The PDK used here is ASAP7 with modified .lib files: the timing, capacitance and power values were changed, while the .lef, .gds and wire RC files are unchanged. All results below are for the modified .lib, and differ from what the original PDK gives.

File: src/rtl/instr_fetch_pkg.sv
// Shared definitions for the instruction-fetch stage of the 16-bit pipeline.
//   word_t        : 16-bit machine word (instructions and addresses)
//   BUBBLE_WORD   : instruction encoding with no side effects, shown when IF/ID is empty
//   RESET_PC_DEFAULT : default PC after reset
//   fetch_state_e : BOOT (post-reset idle), FETCH (request out), HOLD (word parked, decode stalled)
//   pc_inc        : sequential PC step, wraps FFFF -> 0000
package instr_fetch_pkg;

    typedef logic [15:0] word_t;

    localparam word_t BUBBLE_WORD      = 16'hF000;
    localparam word_t RESET_PC_DEFAULT = 16'h0000;

    typedef enum logic [1:0] {
        BOOT  = 2'd0,
        FETCH = 2'd1,
        HOLD  = 2'd2
    } fetch_state_e;

    function automatic word_t pc_inc(input word_t pc);
        return pc + 16'd1;
    endfunction

endpackage

File: src/rtl/fetch_skid.sv
// One-entry skid register for the fetch stage: parks a fetched word and its
// address when the memory completes a request while decode is stalled.
// Ports:
//   clk, rst_n            : clock, asynchronous active-low reset
//   load                  : capture load_word/load_addr, mark entry valid
//   drain                 : entry has been moved to IF/ID, mark empty
//   clear                 : discard entry (redirect); wins over load and drain
//   load_word, load_addr  : word and address to capture
//   word, addr, valid     : stored entry
module fetch_skid
    import instr_fetch_pkg::*;
(
    input  logic  clk,
    input  logic  rst_n,
    input  logic  load,
    input  logic  drain,
    input  logic  clear,
    input  word_t load_word,
    input  word_t load_addr,
    output word_t word,
    output word_t addr,
    output logic  valid
);

    word_t word_reg;
    word_t addr_reg;
    logic  valid_reg;

    always_ff @(posedge clk or negedge rst_n) begin
        if (!rst_n) begin
            word_reg  <= '0;
            addr_reg  <= '0;
            valid_reg <= 1'b0;
        end else if (clear) begin
            valid_reg <= 1'b0;
        end else if (load) begin
            word_reg  <= load_word;
            addr_reg  <= load_addr;
            valid_reg <= 1'b1;
        end else if (drain) begin
            valid_reg <= 1'b0;
        end
    end

    assign word  = word_reg;
    assign addr  = addr_reg;
    assign valid = valid_reg;

endmodule

File: src/rtl/instr_fetch.sv
// Instruction-fetch stage. Holds the PC, requests words from instruction
// memory over a ready/valid handshake and registers the fetched word plus
// its address into the IF/ID boundary. Redirects come from decode (jump)
// and execute (flush); flush wins.
// Parameters:
//   RESET_PC : PC loaded on reset
//   BUBBLE   : instruction word presented while instr_valid is low
// Ports:
//   clk, rst_n          : clock, asynchronous active-low reset
//   stall               : decode cannot accept, hold IF/ID
//   flush, flush_PC     : execute mispredict redirect and its target
//   jump, new_PC        : decode redirect and its target
//   i_mem_re, i_mem_addr: fetch request and word address (decoded from registers only)
//   i_mem_rdata, i_mem_rdy : returned word, request completes this cycle
//   instr, i_addr, instr_valid : IF/ID register contents
module instr_fetch
    import instr_fetch_pkg::*;
#(
    parameter word_t RESET_PC = RESET_PC_DEFAULT,
    parameter word_t BUBBLE   = BUBBLE_WORD
) (
    input  logic  clk,
    input  logic  rst_n,
    input  logic  stall,
    input  logic  flush,
    input  word_t flush_PC,
    input  logic  jump,
    input  word_t new_PC,
    output logic  i_mem_re,
    output word_t i_mem_addr,
    input  word_t i_mem_rdata,
    input  logic  i_mem_rdy,
    output word_t instr,
    output word_t i_addr,
    output logic  instr_valid
);

    fetch_state_e state_reg, state_next;
    word_t        pc_reg, pc_next;
    word_t        instr_reg, instr_next;
    word_t        i_addr_reg, i_addr_next;
    logic         instr_valid_reg, instr_valid_next;
    // squash: a redirect arrived while a request was outstanding; the word
    // returned for that request must be dropped and the PC taken from pend_pc.
    logic         squash_reg, squash_next;
    word_t        pend_pc_reg, pend_pc_next;

    logic         redirect;
    word_t        redirect_pc;

    logic         skid_load, skid_drain, skid_clear;
    word_t        skid_word, skid_addr;
    logic         skid_valid;

    assign redirect    = flush | jump;
    assign redirect_pc = flush ? flush_PC : new_PC;

    fetch_skid u_skid (
        .clk       (clk),
        .rst_n     (rst_n),
        .load      (skid_load),
        .drain     (skid_drain),
        .clear     (skid_clear),
        .load_word (i_mem_rdata),
        .load_addr (pc_reg),
        .word      (skid_word),
        .addr      (skid_addr),
        .valid     (skid_valid)
    );

    always_ff @(posedge clk or negedge rst_n) begin
        if (!rst_n) begin
            state_reg       <= BOOT;
            pc_reg          <= RESET_PC;
            instr_reg       <= BUBBLE;
            i_addr_reg      <= '0;
            instr_valid_reg <= 1'b0;
            squash_reg      <= 1'b0;
            pend_pc_reg     <= '0;
        end else begin
            state_reg       <= state_next;
            pc_reg          <= pc_next;
            instr_reg       <= instr_next;
            i_addr_reg      <= i_addr_next;
            instr_valid_reg <= instr_valid_next;
            squash_reg      <= squash_next;
            pend_pc_reg     <= pend_pc_next;
        end
    end

    always_comb begin
        state_next       = state_reg;
        pc_next          = pc_reg;
        instr_next       = instr_reg;
        i_addr_next      = i_addr_reg;
        instr_valid_next = instr_valid_reg;
        squash_next      = squash_reg;
        pend_pc_next     = pend_pc_reg;
        skid_load        = 1'b0;
        skid_drain       = 1'b0;
        skid_clear       = 1'b0;

        case (state_reg)
            BOOT: begin
                state_next = FETCH;
                if (redirect) begin
                    pc_next = redirect_pc;
                end
            end

            FETCH: begin
                if (redirect) begin
                    if (i_mem_rdy) begin
                        // Outstanding word completes now: drop it, go straight to target.
                        pc_next     = redirect_pc;
                        squash_next = 1'b0;
                    end else begin
                        // Address must stay put until rdy; remember where to go.
                        pend_pc_next = redirect_pc;
                        squash_next  = 1'b1;
                    end
                end else if (squash_reg) begin
                    if (i_mem_rdy) begin
                        pc_next     = pend_pc_reg;
                        squash_next = 1'b0;
                    end
                    if (!stall) begin
                        instr_next       = BUBBLE;
                        instr_valid_next = 1'b0;
                    end
                end else if (i_mem_rdy) begin
                    pc_next = pc_inc(pc_reg);
                    if (stall) begin
                        skid_load  = 1'b1;
                        state_next = HOLD;
                    end else begin
                        instr_next       = i_mem_rdata;
                        i_addr_next      = pc_reg;
                        instr_valid_next = 1'b1;
                    end
                end else if (!stall) begin
                    // Decode consumed the current word and nothing new arrived.
                    instr_next       = BUBBLE;
                    instr_valid_next = 1'b0;
                end
            end

            HOLD: begin
                if (redirect) begin
                    pc_next    = redirect_pc;
                    state_next = FETCH;
                end else if (!stall) begin
                    instr_next       = skid_word;
                    i_addr_next      = skid_addr;
                    instr_valid_next = skid_valid;
                    skid_drain       = 1'b1;
                    state_next       = FETCH;
                end
            end

            default: begin
                state_next = BOOT;
            end
        endcase

        // A redirect always empties IF/ID and the skid, whatever the state or stall.
        if (redirect) begin
            instr_next       = BUBBLE;
            instr_valid_next = 1'b0;
            skid_clear       = 1'b1;
        end
    end

    assign i_mem_re    = (state_reg == FETCH);
    assign i_mem_addr  = pc_reg;
    assign instr       = instr_reg;
    assign i_addr      = i_addr_reg;
    assign instr_valid = instr_valid_reg;

endmodule

File: config.mk
export PLATFORM = asap7
export DESIGN_NAME = instr_fetch
export DESIGN_NICKNAME = d
export VERILOG_FILES = /design/src/rtl/instr_fetch_pkg.sv /design/src/rtl/fetch_skid.sv /design/src/rtl/instr_fetch.sv
export SDC_FILE = /design/constraint.sdc
export NUM_CORES = 1
export LEC_CHECK = 0
export ABC_AREA = 1
export ABC_CLOCK_PERIOD_IN_PS = 774
export BUFFER_PORTS_ARGS = -buffer_cell BUFx2_ASAP7_75t_R
export CELL_PAD_IN_SITES_DETAIL_PLACEMENT = 1
export CELL_PAD_IN_SITES_GLOBAL_PLACEMENT = 1
export CORE_MARGIN = 3
export CORE_UTILIZATION = 35
export CORNER = WC
export DETAILED_ROUTE_END_ITERATION = 8
export HOLD_SLACK_MARGIN = 15.0
export MAX_ROUTING_LAYER = M5
export PLACE_DENSITY = 0.69
export SYNTH_ARGS = -nofsm -noshare
export SYNTH_HDL_FRONTEND = slang
export SYNTH_SLANG_ARGS = --single-unit
export WC_NLDM_LIB_FILES = /design/modified/asap7sc7p5t_AO_RVT_SS_nldm_211120.lib /design/modified/asap7sc7p5t_INVBUF_RVT_SS_nldm_220122.lib /design/modified/asap7sc7p5t_OA_RVT_SS_nldm_211120.lib /design/modified/asap7sc7p5t_SIMPLE_RVT_SS_nldm_211120.lib /design/modified/asap7sc7p5t_SEQ_RVT_SS_nldm_220123.lib
File: constraint.sdc
# times in ps, capacitances in fF
create_clock -name clk -period 774 [get_ports clk]
set_input_delay 154.8 -clock clk [delete_from_list [all_inputs] [get_ports clk]]
set_output_delay 154.8 -clock clk [all_outputs]
set_load 3 [all_outputs]
File: asap7_excerpts/config.mk
# Some lines of asap7/config.mk
# A value set with ?= is a default, which the design's own settings replace.
export DONT_USE_CELLS          = *x1p*_ASAP7* *xp*_ASAP7*
export DONT_USE_CELLS          += SDF* ICG*
export IO_PLACER_H             ?= M4
export IO_PLACER_V             ?= M5
export MIN_ROUTING_LAYER       ?= M2
export MIN_CLK_ROUTING_LAYER   ?= M4
export MAX_ROUTING_LAYER       ?= M7
File: asap7_excerpts/tech.lef
# Some lines of asap7/lef/asap7_tech_1x_201209.lef
LAYER M2
  TYPE ROUTING ;
  DIRECTION HORIZONTAL ;
  WIDTH 0.018 ;
  PITCH 0.045 0.036 ;
END M2
LAYER M3
  TYPE ROUTING ;
  DIRECTION VERTICAL ;
  PITCH 0.036 ;
  WIDTH 0.018 ;
END M3
LAYER M4
  TYPE ROUTING ;
  DIRECTION HORIZONTAL ;
  PITCH 0.048 ;
  WIDTH 0.024 ;
END M4
LAYER M5
  TYPE ROUTING ;
  DIRECTION VERTICAL ;
  PITCH 0.048 ;
  WIDTH 0.024 ;
END M5
LAYER M6
  TYPE ROUTING ;
  DIRECTION HORIZONTAL ;
  PITCH 0.064 ;
  WIDTH 0.032 ;
END M6
LAYER M7
  TYPE ROUTING ;
  DIRECTION VERTICAL ;
  PITCH 0.064 ;
  WIDTH 0.032 ;
  TYPE ROUTING ;
  DIRECTION VERTICAL ;
END M7
# Some lines of asap7/lef/asap7sc7p5t_28_R_1x_220121a.lef
SITE asap7sc7p5t
  CLASS CORE ;
  SIZE 0.054 BY 0.270 ;
END asap7sc7p5t
File: asap7_excerpts/setRC.tcl
# Some lines of asap7/setRC.tcl
# Resistance in kohm and capacitance in fF, per um of wire. Final timing uses extracted values instead.
set_layer_rc -layer M2 -resistance 4.62311E-02 -capacitance 1.84542E-01
set_layer_rc -layer M3 -resistance 3.63251E-02 -capacitance 1.53955E-01
set_layer_rc -layer M4 -resistance 2.03083E-02 -capacitance 1.89434E-01
set_layer_rc -layer M5 -resistance 1.93005E-02 -capacitance 1.71593E-01
set_layer_rc -layer M6 -resistance 1.18619E-02 -capacitance 1.76146E-01
set_layer_rc -layer M7 -resistance 1.25311E-02 -capacitance 1.47030E-01
set_wire_rc -signal -resistance 3.23151E-02 -capacitance 1.73323E-01
set_wire_rc -clock -resistance 5.13971E-02 -capacitance 1.44549E-01
File: asap7_excerpts/modified/cells.lib
/* Modified .lib (not the original ASAP7 values) */
/* An excerpt, not the whole library; the values are the modified ones that the flow read. It holds,
   for a selection of cell families, the type with the most instances after synthesis (run 1). It
   also covers part of the worst setup path after synthesis (run 1). Some of that path's arcs have
   their delay table, with only the index points near the path's slews and loads. Of an arc's
   conditions, only those that set its delay on the path are kept. The other tables are samples, cut
   to their first index points. Units and nominal conditions, the same in each file, are given once.
   Other cells, attributes and tables are omitted. */
/* /design/modified/asap7sc7p5t_AO_RVT_SS_nldm_211120.lib (modified) */
library (asap7sc7p5t_AO_RVT_SS_nldm_211120) {
  delay_model : table_lookup;
  capacitive_load_unit (1,ff);
  leakage_power_unit : "1pW";
  time_unit : "1ps";
  voltage_unit : "1V";
  nom_voltage : 0.63;
  lu_table_template (delay_template_7x7_x1) {
    variable_1 : input_net_transition;
    variable_2 : total_output_net_capacitance;
  }
  cell (AO21x1_ASAP7_75t_R) {
    area : 0.08748;
    leakage_power () {
      value : 749.918;
    }
    pin (Y) {
      direction : output;
      function : "(A1 * A2) + (B)";
      max_capacitance : 46.08;
    }
    pin (A1) {
      direction : input;
      capacitance : 0.473346;
    }
    pin (A2) {
      direction : input;
      capacitance : 0.485992;
    }
    pin (B) {
      direction : input;
      capacitance : 0.48681;
    }
  }
  cell (AO21x2_ASAP7_75t_R) {
    area : 0.10206;
    pin (Y) {
      direction : output;
      function : "(A1 * A2) + (B)";
      max_capacitance : 92.16;
      timing () {
        related_pin : "B";
        timing_sense : positive_unate;
        timing_type : combinational;
        when : "(!A1 * A2)";
        cell_rise (delay_template_7x7_x1) {
          index_1 ("80, 160, 320");
          index_2 ("1.44, 2.88");
          values ( \
            "83.0068, 93.2199", \
            "107.826, 118.694", \
            "140.808, 152.97" \
          );
        }
      }
    }
    pin (A1) {
      direction : input;
      capacitance : 0.473757;
    }
    pin (A2) {
      direction : input;
      capacitance : 0.487311;
    }
    pin (B) {
      direction : input;
      capacitance : 0.487865;
    }
  }
}
/* /design/modified/asap7sc7p5t_INVBUF_RVT_SS_nldm_220122.lib (modified) */
library (asap7sc7p5t_INVBUF_RVT_SS_nldm_211120) {
  lu_table_template (delay_template_7x7_x1) {
    variable_1 : input_net_transition;
    variable_2 : total_output_net_capacitance;
  }
  cell (BUFx12f_ASAP7_75t_R) {
    area : 0.26244;
    pin (Y) {
      direction : output;
      function : "A";
      max_capacitance : 368.64;
      timing () {
        related_pin : "A";
        timing_sense : positive_unate;
        timing_type : combinational;
        cell_fall (delay_template_7x7_x1) {
          index_1 ("10, 20, 40");
          index_2 ("5.76, 11.52, 23.04");
          values ( \
            "29.0684, 33.0247, 39.7134", \
            "33.1276, 37.0957, 43.7118", \
            "40.9319, 44.9911, 51.6493" \
          );
        }
      }
    }
    pin (A) {
      direction : input;
      capacitance : 1.78415;
    }
  }
  cell (BUFx2_ASAP7_75t_R) {
    area : 0.0729;
    leakage_power () {
      value : 961.809;
    }
    pin (Y) {
      direction : output;
      function : "A";
      max_capacitance : 92.16;
    }
    pin (A) {
      direction : input;
      capacitance : 0.41533;
    }
  }
  cell (INVx1_ASAP7_75t_R) {
    area : 0.04374;
    leakage_power () {
      value : 565.726;
    }
    pin (Y) {
      direction : output;
      function : "!A";
      max_capacitance : 46.08;
      timing () {
        related_pin : "A";
        timing_sense : negative_unate;
        timing_type : combinational;
        cell_rise (delay_template_7x7_x1) {
          index_1 ("5, 10");
          index_2 ("0.72, 1.44");
          values ( \
            "13.6124, 20.0339", \
            "16.0365, 22.5024" \
          );
        }
      }
    }
    pin (A) {
      direction : input;
      capacitance : 0.520889;
    }
  }
}
/* /design/modified/asap7sc7p5t_OA_RVT_SS_nldm_211120.lib (modified) */
library (asap7sc7p5t_OA_RVT_SS_nldm_211120) {
  lu_table_template (delay_template_7x7_x1) {
    variable_1 : input_net_transition;
    variable_2 : total_output_net_capacitance;
  }
  power_lut_template (power_template_7x7_x1) {
    variable_1 : input_transition_time;
    variable_2 : total_output_net_capacitance;
  }
  cell (OAI21x1_ASAP7_75t_R) {
    area : 0.11664;
    leakage_power () {
      value : 840.052;
    }
    pin (Y) {
      direction : output;
      function : "(!A1 * !A2) + (!B)";
      max_capacitance : 46.08;
      timing () {
        related_pin : "A2";
        timing_sense : negative_unate;
        timing_type : combinational;
        cell_rise (delay_template_7x7_x1) {
          index_1 ("10, 20");
          index_2 ("0.72, 1.44, 2.88");
          values ( \
            "16.537, 21.2056, 30.4989", \
            "19.1021, 23.7937, 33.0465" \
          );
        }
      }
      internal_power () {
        related_pin : "B";
        when : "(!A1 * A2)";
        rise_power (power_template_7x7_x1) {
          index_1 ("5, 10");
          index_2 ("0.72, 1.44");
          values ( \
            "0.400882, 0.405898", \
            "0.393756, 0.398761" \
          );
        }
      }
    }
    pin (A1) {
      direction : input;
      capacitance : 0.98711;
    }
    pin (A2) {
      direction : input;
      capacitance : 0.839392;
    }
    pin (B) {
      direction : input;
      capacitance : 1.12086;
    }
  }
}
/* /design/modified/asap7sc7p5t_SIMPLE_RVT_SS_nldm_211120.lib (modified) */
library (asap7sc7p5t_SIMPLE_RVT_SS_nldm_211120) {
  lu_table_template (delay_template_7x7_x1) {
    variable_1 : input_net_transition;
    variable_2 : total_output_net_capacitance;
  }
  power_lut_template (power_template_7x7_x1) {
    variable_1 : input_transition_time;
    variable_2 : total_output_net_capacitance;
  }
  cell (AND3x1_ASAP7_75t_R) {
    area : 0.08748;
    leakage_power () {
      value : 618.198;
    }
    pin (Y) {
      direction : output;
      function : "(A * B * C)";
      max_capacitance : 46.08;
      timing () {
        related_pin : "A";
        timing_sense : positive_unate;
        timing_type : combinational;
        cell_rise (delay_template_7x7_x1) {
          index_1 ("5, 10, 20");
          index_2 ("0.72, 1.44, 2.88");
          values ( \
            "33.3339, 39.3978, 49.9178", \
            "34.5921, 40.6203, 51.1704", \
            "37.4763, 43.5222, 54.0649" \
          );
        }
      }
    }
    pin (A) {
      direction : input;
      capacitance : 0.400528;
    }
    pin (B) {
      direction : input;
      capacitance : 0.373127;
    }
    pin (C) {
      direction : input;
      capacitance : 0.37255;
    }
  }
  cell (NAND2x1_ASAP7_75t_R) {
    area : 0.08748;
    leakage_power () {
      value : 622.139;
    }
    pin (Y) {
      direction : output;
      function : "(!A) + (!B)";
      max_capacitance : 46.08;
      internal_power () {
        related_pin : "B";
        rise_power (power_template_7x7_x1) {
          index_1 ("5, 10, 20");
          index_2 ("0.72, 1.44");
          values ( \
            "0.266314, 0.274644", \
            "0.255377, 0.265807", \
            "0.246884, 0.25251" \
          );
        }
      }
    }
    pin (A) {
      direction : input;
      capacitance : 0.739919;
    }
    pin (B) {
      direction : input;
      capacitance : 0.739555;
    }
  }
  cell (NAND2x2_ASAP7_75t_R) {
    area : 0.1458;
    pin (Y) {
      direction : output;
      function : "(!A) + (!B)";
      max_capacitance : 92.16;
      timing () {
        related_pin : "B";
        timing_sense : negative_unate;
        timing_type : combinational;
        cell_fall (delay_template_7x7_x1) {
          index_1 ("40, 80");
          index_2 ("5.76, 11.52");
          values ( \
            "43.0409, 61.0816", \
            "56.8128, 79.5745" \
          );
        }
      }
    }
    pin (A) {
      direction : input;
      capacitance : 1.43298;
    }
    pin (B) {
      direction : input;
      capacitance : 1.52876;
    }
  }
  cell (NOR2x1_ASAP7_75t_R) {
    area : 0.08748;
    leakage_power () {
      value : 865.619;
    }
    pin (Y) {
      direction : output;
      function : "(!A * !B)";
      max_capacitance : 46.08;
      timing () {
        related_pin : "A";
        timing_sense : negative_unate;
        timing_type : combinational;
        cell_rise (delay_template_7x7_x1) {
          index_1 ("5, 10");
          index_2 ("0.72, 1.44");
          values ( \
            "18.1281, 24.1732", \
            "20.2498, 26.3398" \
          );
        }
      }
    }
    pin (A) {
      direction : input;
      capacitance : 0.639339;
    }
    pin (B) {
      direction : input;
      capacitance : 0.649845;
    }
  }
  cell (OR2x2_ASAP7_75t_R) {
    area : 0.08748;
    pin (Y) {
      direction : output;
      function : "(A) + (B)";
      max_capacitance : 92.16;
      timing () {
        related_pin : "B";
        timing_sense : positive_unate;
        timing_type : combinational;
        cell_fall (delay_template_7x7_x1) {
          index_1 ("40, 80");
          index_2 ("1.44, 2.88, 5.76");
          values ( \
            "65.3025, 72.8322, 85.2526", \
            "79.6505, 87.5172, 100.345" \
          );
        }
      }
    }
    pin (A) {
      direction : input;
      capacitance : 0.430461;
    }
    pin (B) {
      direction : input;
      capacitance : 0.443007;
    }
  }
  cell (OR3x1_ASAP7_75t_R) {
    area : 0.08748;
    leakage_power () {
      value : 913.322;
    }
    pin (Y) {
      direction : output;
      function : "(A) + (B) + (C)";
      max_capacitance : 46.08;
    }
    pin (A) {
      direction : input;
      capacitance : 0.499753;
    }
    pin (B) {
      direction : input;
      capacitance : 0.464922;
    }
    pin (C) {
      direction : input;
      capacitance : 0.465396;
    }
  }
  cell (TIEHIx1_ASAP7_75t_R) {
    area : 0.04374;
    leakage_power () {
      value : 0.496549;
    }
    pin (H) {
      direction : output;
      function : "1";
    }
  }
  cell (XOR2x2_ASAP7_75t_R) {
    area : 0.16038;
    leakage_power () {
      value : 1349.53;
    }
    pin (Y) {
      direction : output;
      function : "(A * !B) + (!A * B)";
      max_capacitance : 92.16;
      timing () {
        related_pin : "A";
        timing_sense : positive_unate;
        timing_type : combinational;
        when : "!B";
        cell_rise (delay_template_7x7_x1) {
          index_1 ("5, 10");
          index_2 ("1.44, 2.88");
          values ( \
            "55.0742, 65.2538", \
            "57.5027, 67.6605" \
          );
        }
      }
    }
    pin (A) {
      direction : input;
      capacitance : 0.804892;
    }
    pin (B) {
      direction : input;
      capacitance : 0.856098;
    }
  }
}
/* /design/modified/asap7sc7p5t_SEQ_RVT_SS_nldm_220123.lib (modified) */
library (asap7sc7p5t_SEQ_RVT_SS_nldm_220123) {
  lu_table_template (delay_template_7x7) {
    variable_1 : input_net_transition;
    variable_2 : total_output_net_capacitance;
  }
  power_lut_template (passive_power_template_7x1) {
    variable_1 : input_transition_time;
  }
  cell (DFFASRHQNx1_ASAP7_75t_R) {
    area : 0.37908;
    leakage_power () {
      value : 2322.55;
    }
    pin (QN) {
      direction : output;
      function : "IQN";
      max_capacitance : 46.08;
      timing () {
        related_pin : "CLK";
        timing_sense : non_unate;
        timing_type : rising_edge;
        cell_fall (delay_template_7x7) {
          index_1 ("5, 10");
          index_2 ("2.88, 5.76, 11.52");
          values ( \
            "173.503, 207.821, 262.374", \
            "176.602, 210.898, 265.51" \
          );
        }
      }
    }
    pin (CLK) {
      direction : input;
      capacitance : 0.364545;
      internal_power () {
        when : "(!D * !RESETN * !SETN * !QN)";
        rise_power (passive_power_template_7x1) {
          index_1 ("5, 10, 20");
          values ( \
            "0.235617, 0.233873, 0.231109" \
          );
        }
      }
    }
    pin (D) {
      direction : input;
      capacitance : 0.443361;
    }
    pin (RESETN) {
      direction : input;
      capacitance : 0.591381;
    }
    pin (SETN) {
      direction : input;
      capacitance : 0.862184;
    }
    ff (IQN,IQNN) {
      clear : "!SETN";
      clocked_on : "CLK";
      next_state : "!D";
      preset : "!RESETN";
    }
  }
}
# results with the modified .lib
## Cells and area after synthesis (run 1), for the excerpt's cell types

Cells by type:

| library cell | number | area (µm²) |
|---|---|---|
| OAI21x1 | 110 | 12.830 |
| DFFASRHQNx1 | 101 | 38.287 |
| NAND2x1 | 100 | 8.748 |
| INVx1 | 76 | 3.324 |
| AO21x1 | 42 | 3.674 |
| BUFx2 | 42 | 3.062 |
| AND3x1 | 33 | 2.887 |
| NOR2x1 | 22 | 1.925 |
| OR3x1 | 5 | 0.437 |
| NAND2x2 | 2 | 0.292 |
| AO21x2 | 2 | 0.204 |
| BUFx12f | 1 | 0.262 |
| XOR2x2 | 1 | 0.160 |
| OR2x2 | 1 | 0.087 |
| TIEHIx1 | 1 | 0.044 |
| other types (16) | 151 | 16.023 |
| all cells | 690 | 92.248 |

## Slew, load and delay along the worst setup path after synthesis (run 1)

No wires, ideal clock.

| start of the path | value |
|---|---|
| path kind | flip-flop to flip-flop |
| launch clock arrival | 0.0 ps |

Arc by arc:

| library cell | arc | edges | input transition (ps) | fanout | load capacitance (fF) | arc delay (ps) | output arrival (ps) |
|---|---|---|---|---|---|---|---|
| DFFASRHQNx1 | CLK->QN | rise->fall | 0.0 | 6 | 3.84 | 181.8 | 181.8 |
| NAND2x2 | A->Y | fall->rise | 115.3 | 6 | 4.94 | 85.4 | 267.2 |
| AO21x2 | B->Y | rise->rise | 97.8 | 2 | 2.65 | 97.2 | 364.4 |
| NAND2x2 | B->Y | rise->fall | 52.4 | 8 | 5.88 | 47.7 | 412.1 |
| OR2x2 | B->Y | fall->fall | 66.9 | 1 | 0.92 | 72.1 | 484.3 |
| BUFx6f | A->Y | fall->fall | 24.3 | 7 | 6.81 | 39.6 | 523.8 |
| BUFx12f | A->Y | fall->fall | 21.5 | 10 | 8.38 | 35.5 | 559.3 |
| OAI21x1 | A2->Y | fall->rise | 17.3 | 1 | 0.44 | 16.6 | 575.9 |

| end of the path | value |
|---|---|
| arrival time | 575.9 ps |
| data required time | 711.0 ps |
| path slack | 135.0 ps |

# results with the modified .lib
==> results.toml, run 1 <==
[timing]
fin_setup_tns_ps = 0
slew_viol_final = 0
slew_headroom = 0.293
tightest_slew_ps = 226
fmaxAchievable_ghz = 1.45
final.setup.worst_slack_ps = 85.3
finalWorstPathRequiredPeriod_ps = 689
final-setup-viol-count = 0
rsz0062_at_grt = "false"
timing.final.hold_violations = 0
finalCritPeriodShare = 0.890
skew_ps = 8.03

[job]
max_cap_viol_count = 0

[route]
number_of_drc_violations_after_detailed_routing = 0
total_routed_length_um = 2220
antenna_left = 0
detail_route.wirelength.m2_um = 940
drt_iter0_drc = 103
m3RoutedLength_um = 1020
num_vias = 6475
avgRoutedWirePerCell_um = 2.21
detailroute.wirelength.m4_um = 157
vias_per_cell = 6.47
detailedRoute.firstPassIterationCount = 2

[grt]
global_route.overflow_total = 0
grt_first_pass_wirelength_um = 3470
grt_pass1_vias = 6116
m4_usage = 0.0190
globalRoutem3Util = 0.101
groute.usage.overall = 0.0701
largest_net_degree_at_the_start_of_global_routing = 44
use_m2 = 0.125
top_usage_layer_grt = "M2"

[power_and_ir_drop]
power_frac_clock = 0.139
p_seq_frac = 0.394
power_switching_w = 0.000155
max-vdd-ir-drop_mv = 1.50
post-layout-total-power_w = 0.000499
combinationalPowerShare = 0.467
power.density_nw_per_um2 = 4650
netSwitchingFraction = 0.311
power.leakage_nw = 545
cellInternalPower_w = 0.000343

[placement]
place_area_um2 = 106
dp_worst_setup_slack_ps = 77.1
post-dp-hpwl_um = 1720
place.gp.congestion = 0.587
io_buffer_count = 103

[yosys]
netlist-cell-type-count = 31
seq_area_frac_synth = 0.415
postSynthRegisterBits = 101
share_of_the_synthesized_area_in_the_top_cell_type = 0.415
synth.top_cells.by_count = "OAI21x1, DFFASRHQNx1, NAND2x1"
xor_xnor_share_of_the_synthesized_area = 0.00174
synth.area.top_cells = "DFFASRHQNx1, OAI21x1, NAND2x1"
yosys_most_used_dff = "DFFASRHQNx1"
synth.yosys.warnings = 1
yosys.area_share.adder = 0
synth_compound_area_frac = 0.304
async_reset_ff_frac = 1.00
yosysTopAreaCell = "DFFASRHQNx1"
syn_area_per_cell_um2 = 0.134
netlist_area_um2 = 92.2
post-synth-top-count-cell = "OAI21x1"
syn_inst = 690
dominant_combinational_cell_family_by_area_after_synthesis = "compound AO/OA/AOI/OAI gates"
synth_simple_gate_area_share = 0.194

[cts]
clkSlewWorstSetupHoldPaths_ps = 48
cts_buffer_depth = 2
post_cts_resize_count = 0
cts.repair_timing.setup_buffer_count = 0
tritoncts = "built"
insertion_delay_ps = 109
postCtsHoldBufs = 0
clock_tree.htree_level_count = 3
cts-buffers-inserted = 9
cts.sinks = 101
cts-root-buf = "BUFx4"

[die]
placementRows = 59
chipHeight_um = 22.2
core_um2 = 258
top_level_ports = 104
design.die.area_um2 = 494
initial_utilization = 0.357
die_w_um = 22.2

[setup_path]
worst_path_max_delay_cell = "DFFASRHQNx1"
critical_path.max_fanout = 30
worstSetupEndpointType = "flop"
crit_chain = "NAND2x2 -> NOR2x1 -> BUFx3 -> INVx1 -> AO21x1 -> NOR2x1 -> OAI22x1"
worst-setup-path-type = "reg2reg"
cp_common_cell = "NOR2x1"
slowest_delay_ps = 217
wp_data_arrival_ps = 743
cp.required_ps = 829
worst_setup_path_start_kind = "flop"

[cells_and_area]
fill_cell_total_of_the_finished_layout = 1704
diodes_inserted = 0
area_growth_pct = 16.4
sequential_cell_area_um2 = 38.3
area_taken_by_multi_input_logic_gates_um2 = 46.1
layout-drive-gt1-share = 0.305
layout.cell_area.non_filler_um2 = 107
design.final.nets = 934

[status]
outcome = "finished, final reports clean"

[worst_hold_path]
hold_path.class = "in2async"
## metrics by stage
stage,cells,hold slack [ps],util
after detailed placement,987,147,0.411
after global placement,987,145,0.411
final,1001,31.1,0.416
after floorplan,790,83.3,-
after CTS,1001,33.2,0.416
after global routing,1001,26.4,0.416
## final timing paths
path	slack, ps	cells after the start	end	startpoint
setup / recovery	85	7	i_mem_addr[3]	state_reg[1]
setup reg to reg	85	7	i_mem_addr[3]	state_reg[1]
max in group asynchronous	535	2	u_skid.addr[14]	rst_n
min in group clk	56	2	u_skid.word[15]	i_mem_rdata[15]
hold reg to reg	145	3	i_addr[12]	i_addr[12]
hold / removal	31	1	i_addr[7]	rst_n
## per-layer routing
layer / vias up / share of wire
M7: - / 0
M6: 0 / 0
M5: 0 / 0.043
M4: 78 / 0.071
M3: 214 / 0.46
M2: 3641 / 0.42
M1: 2542 / -
## layout by cell type (no fill, tap or decap)
cell type,n
INVx1,75
NOR3x1,3
BUFx3,24
NOR2x1,22
AOI21x1,1
OAI21x1,110
OA31x2,1
BUFx4,10
OAI22x1,18
NOR2x2,1
BUFx2,102
INVx3,3
TIEHIx1,101
AO21x2,2
BUFx4f,1
AO21x1,42
OA21x2,75
DFFASRHQNx1,101
INVx4,4
XOR2x2,1
NAND2x1,100
OR3x1,5
NAND3x1,1
INVx2,5
NAND2x2,2
OA211x2,6
AND4x1,2
AND3x1,33
OR2x2,1
BUFx6f,2
AND2x2,29
## power groups by stage
stage,logic (W),clock network [W],registers (W)
after floorplan,0.000185,0,0.000195
after global placement,0.000235,0,0.000200
after detailed placement,0.000236,0,0.000200
after CTS,0.000237,0.0000711,0.000197
after global routing,0.000246,0.0000750,0.000199
final,0.000233,0.0000694,0.000196
## cell type report
| class | count | area share |
|---|---|---|
| multi-input cells | 455 | 0.429 |
| clock inverters | 4 | 0.00272 |
| tie cells | 101 | 0.0412 |
| inverters | 83 | 0.0359 |
| flip-flops and latches | 101 | 0.357 |
| well taps | 118 | 0.0321 |
| clock buffers | 10 | 0.00964 |
| repair buffers | 129 | 0.0925 |
## cell families (layout without fill, tap and decap cells)
group                  Yosys count  in the layout
AO/OA/AOI/OAI                  255            255
XOR/XNOR                         1              1
buffers and inverters          133            226
flip-flops                     101            101
other                            1            101
AND/OR/NAND/NOR                199            199
## critical path: cells and delay by family, from the launching register on
| family | cells | cell delay (ps) |
|---|---|---|
| simple gates | 3 | 172 |
| compound gates | 2 | 96 |
| flops | 1 | 216 |
| buf+inv | 2 | 148 |
Power figures use the tool's default switching activity.
==> run 2: changes to the inputs <==
--- a/config.mk
+++ b/config.mk
@@ -8,15 +8,13 @@
 export ABC_AREA = 1
 export ABC_CLOCK_PERIOD_IN_PS = 774
 export BUFFER_PORTS_ARGS = -buffer_cell BUFx2_ASAP7_75t_R
-export CELL_PAD_IN_SITES_DETAIL_PLACEMENT = 1
-export CELL_PAD_IN_SITES_GLOBAL_PLACEMENT = 1
 export CORE_MARGIN = 3
 export CORE_UTILIZATION = 35
 export CORNER = WC
 export DETAILED_ROUTE_END_ITERATION = 8
 export HOLD_SLACK_MARGIN = 15.0
 export MAX_ROUTING_LAYER = M5
-export PLACE_DENSITY = 0.69
+export PLACE_DENSITY = 0.58
 export SYNTH_ARGS = -nofsm -noshare
 export SYNTH_HDL_FRONTEND = slang
 export SYNTH_SLANG_ARGS = --single-unit
# results with the modified .lib
==> run 2 against run 1 <==
  * Non-clock buffer count rose by 4
  * Wire length fell by 2.1%
  * Largest power group unchanged
  * Flip-flop and latch count did not move
  * Sequential share of layout area fell by 0.41 points
  * Critical endpoint unchanged
==> results.toml, run 2 (synthesis results as in run 1) <==
[die]
die_w_um = 22.2
initial_utilization = 0.357
core_um2 = 258
placementRows = 59
chipHeight_um = 22.2
top_level_ports = 104
design.die.area_um2 = 494

[power_and_ir_drop]
post-layout-total-power_w = 0.000536
power.leakage_nw = 558
max-vdd-ir-drop_mv = 1.85
power.density_nw_per_um2 = 4930

[status]
outcome = "finished, final reports clean"

[grt]
grt_pass1_vias = 5845
groute.usage.overall = 0.0682
largest_net_degree_at_the_start_of_global_routing = 46
grt_first_pass_wirelength_um = 3370
global_route.overflow_total = 0

[setup_path]
cp.required_ps = 829
cp_common_cell = "NOR2x1"
critical_path.max_fanout = 30
worst_path_max_delay_cell = "DFFASRHQNx1"
worstSetupEndpointType = "flop"
worst-setup-path-type = "reg2reg"
crit_chain = "NAND2x2 -> NOR2x1 -> BUFx3 -> INVx1 -> AO21x1 -> NOR2x1 -> OAI22x1"
worst_setup_path_start_kind = "flop"
wp_data_arrival_ps = 736
slowest_delay_ps = 213

[cells_and_area]
leading_cell_type_in_the_layout_fill_and_taps_excluded = "OAI21x1"
diodes_inserted = 0
fill_cell_total_of_the_finished_layout = 1446
layout.cells.most_common_list = "OAI21x1, BUFx2, DFFASRHQNx1, TIEHIx1, NAND2x1"
sequential_cell_area_um2 = 38.3
layout-drive-gt1-share = 0.309
area_growth_pct = 17.7
area_taken_by_multi_input_logic_gates_um2 = 46.1
design.final.nets = 938

[worst_hold_path]
hold_path.class = "in2async"

[timing]
slew_headroom = 0.282
skew_ps = 6.76
rsz0062_at_grt = "false"
timing.final.hold_violations = 0
fin_setup_tns_ps = 0
tightest_slew_ps = 230
final-setup-viol-count = 0
fmaxAchievable_ghz = 1.47
slew_viol_final = 0
finalWorstPathRequiredPeriod_ps = 681
finalCritPeriodShare = 0.880

[placement]
io_buffer_count = 103
place.gp.congestion = 0.609
post-dp-hpwl_um = 1680

[route]
vias_per_cell = 6.43
number_of_drc_violations_after_detailed_routing = 0
num_vias = 6478
avgRoutedWirePerCell_um = 2.15
detailedRoute.firstPassIterationCount = 4
antenna_left = 0
drt_iter0_drc = 122
total_routed_length_um = 2170

[cts]
insertion_delay_ps = 107
clkSlewWorstSetupHoldPaths_ps = 48
cts-buffers-inserted = 9
clock_tree.htree_level_count = 3
tritoncts = "built"
cts-root-buf = "BUFx4"
cts.repair_timing.setup_buffer_count = 0
cts.sinks = 101
post_cts_resize_count = 0
cts_buffer_depth = 2
postCtsHoldBufs = 0

[job]
max_cap_viol_count = 0
-- run 2: worst paths after layout --
kind | start | end | slack, ps | depth (start not counted)
min reg2reg | i_addr[4] | i_addr[4] | 143 | 3
max in group asynchronous | rst_n | i_addr[5] | 560 | 2
min in group clk | i_mem_rdata[9] | u_skid.word[9] | 56 | 2
max | state_reg[1] | i_mem_addr[3] | 93 | 7
max reg2reg | state_reg[1] | i_mem_addr[3] | 93 | 7
min | rst_n | i_addr[7] | 25 | 1
-- run 2: stage by stage --
step	util	setup slack, ps	hold WS (ps)	cells	area (um2)
2_1_floorplan	-	135	83.3	790	96.6
3_3_place_gp	0.412	107	145	991	106
3_5_place_dp	0.412	98.4	146	991	106
4_1_cts	0.421	94.3	25.4	1007	109
5_1_grt	0.421	52.5	15.1	1007	109
6_report	0.421	93.1	24.6	1007	109
-- run 2: where the power goes --
group          leakage [nW]  internal, W  total, W  switching [W]
sequential              144     0.000176  0.000195      0.0000193
combinational           392     0.000134  0.000234      0.0000997
clock                  21.9    0.0000699  0.000107      0.0000367
-- run 2: layer usage --
metal | routed length [um] | track usage | up-vias
M1 | - | - | 2552
M2 | 945 | 0.127 | 3618
M3 | 981 | 0.0947 | 235
M4 | 158 | 0.0180 | 73
M5 | 84 | 0.0167 | 0
M6 | 0 | - | 0
M7 | 0 | - | -
-- run 2: critical path: cells and delay by family, from the launching register on --
family | cells | cell delay (ps)
DFF | 1 | 213
AOI/OAI and AO/OA | 2 | 96
and+or+nand+nor | 3 | 167
buffers and inverters | 2 | 151
-- run 2: area by class of cell --
class                   count  area share
well taps                 118      0.0317
clock inverters             3     0.00215
flip-flops and latches    101       0.353
inverters                  83      0.0355
tie cells                 101      0.0407
clock buffers              13      0.0183
repair buffers            133      0.0947
multi-input cells         455       0.424
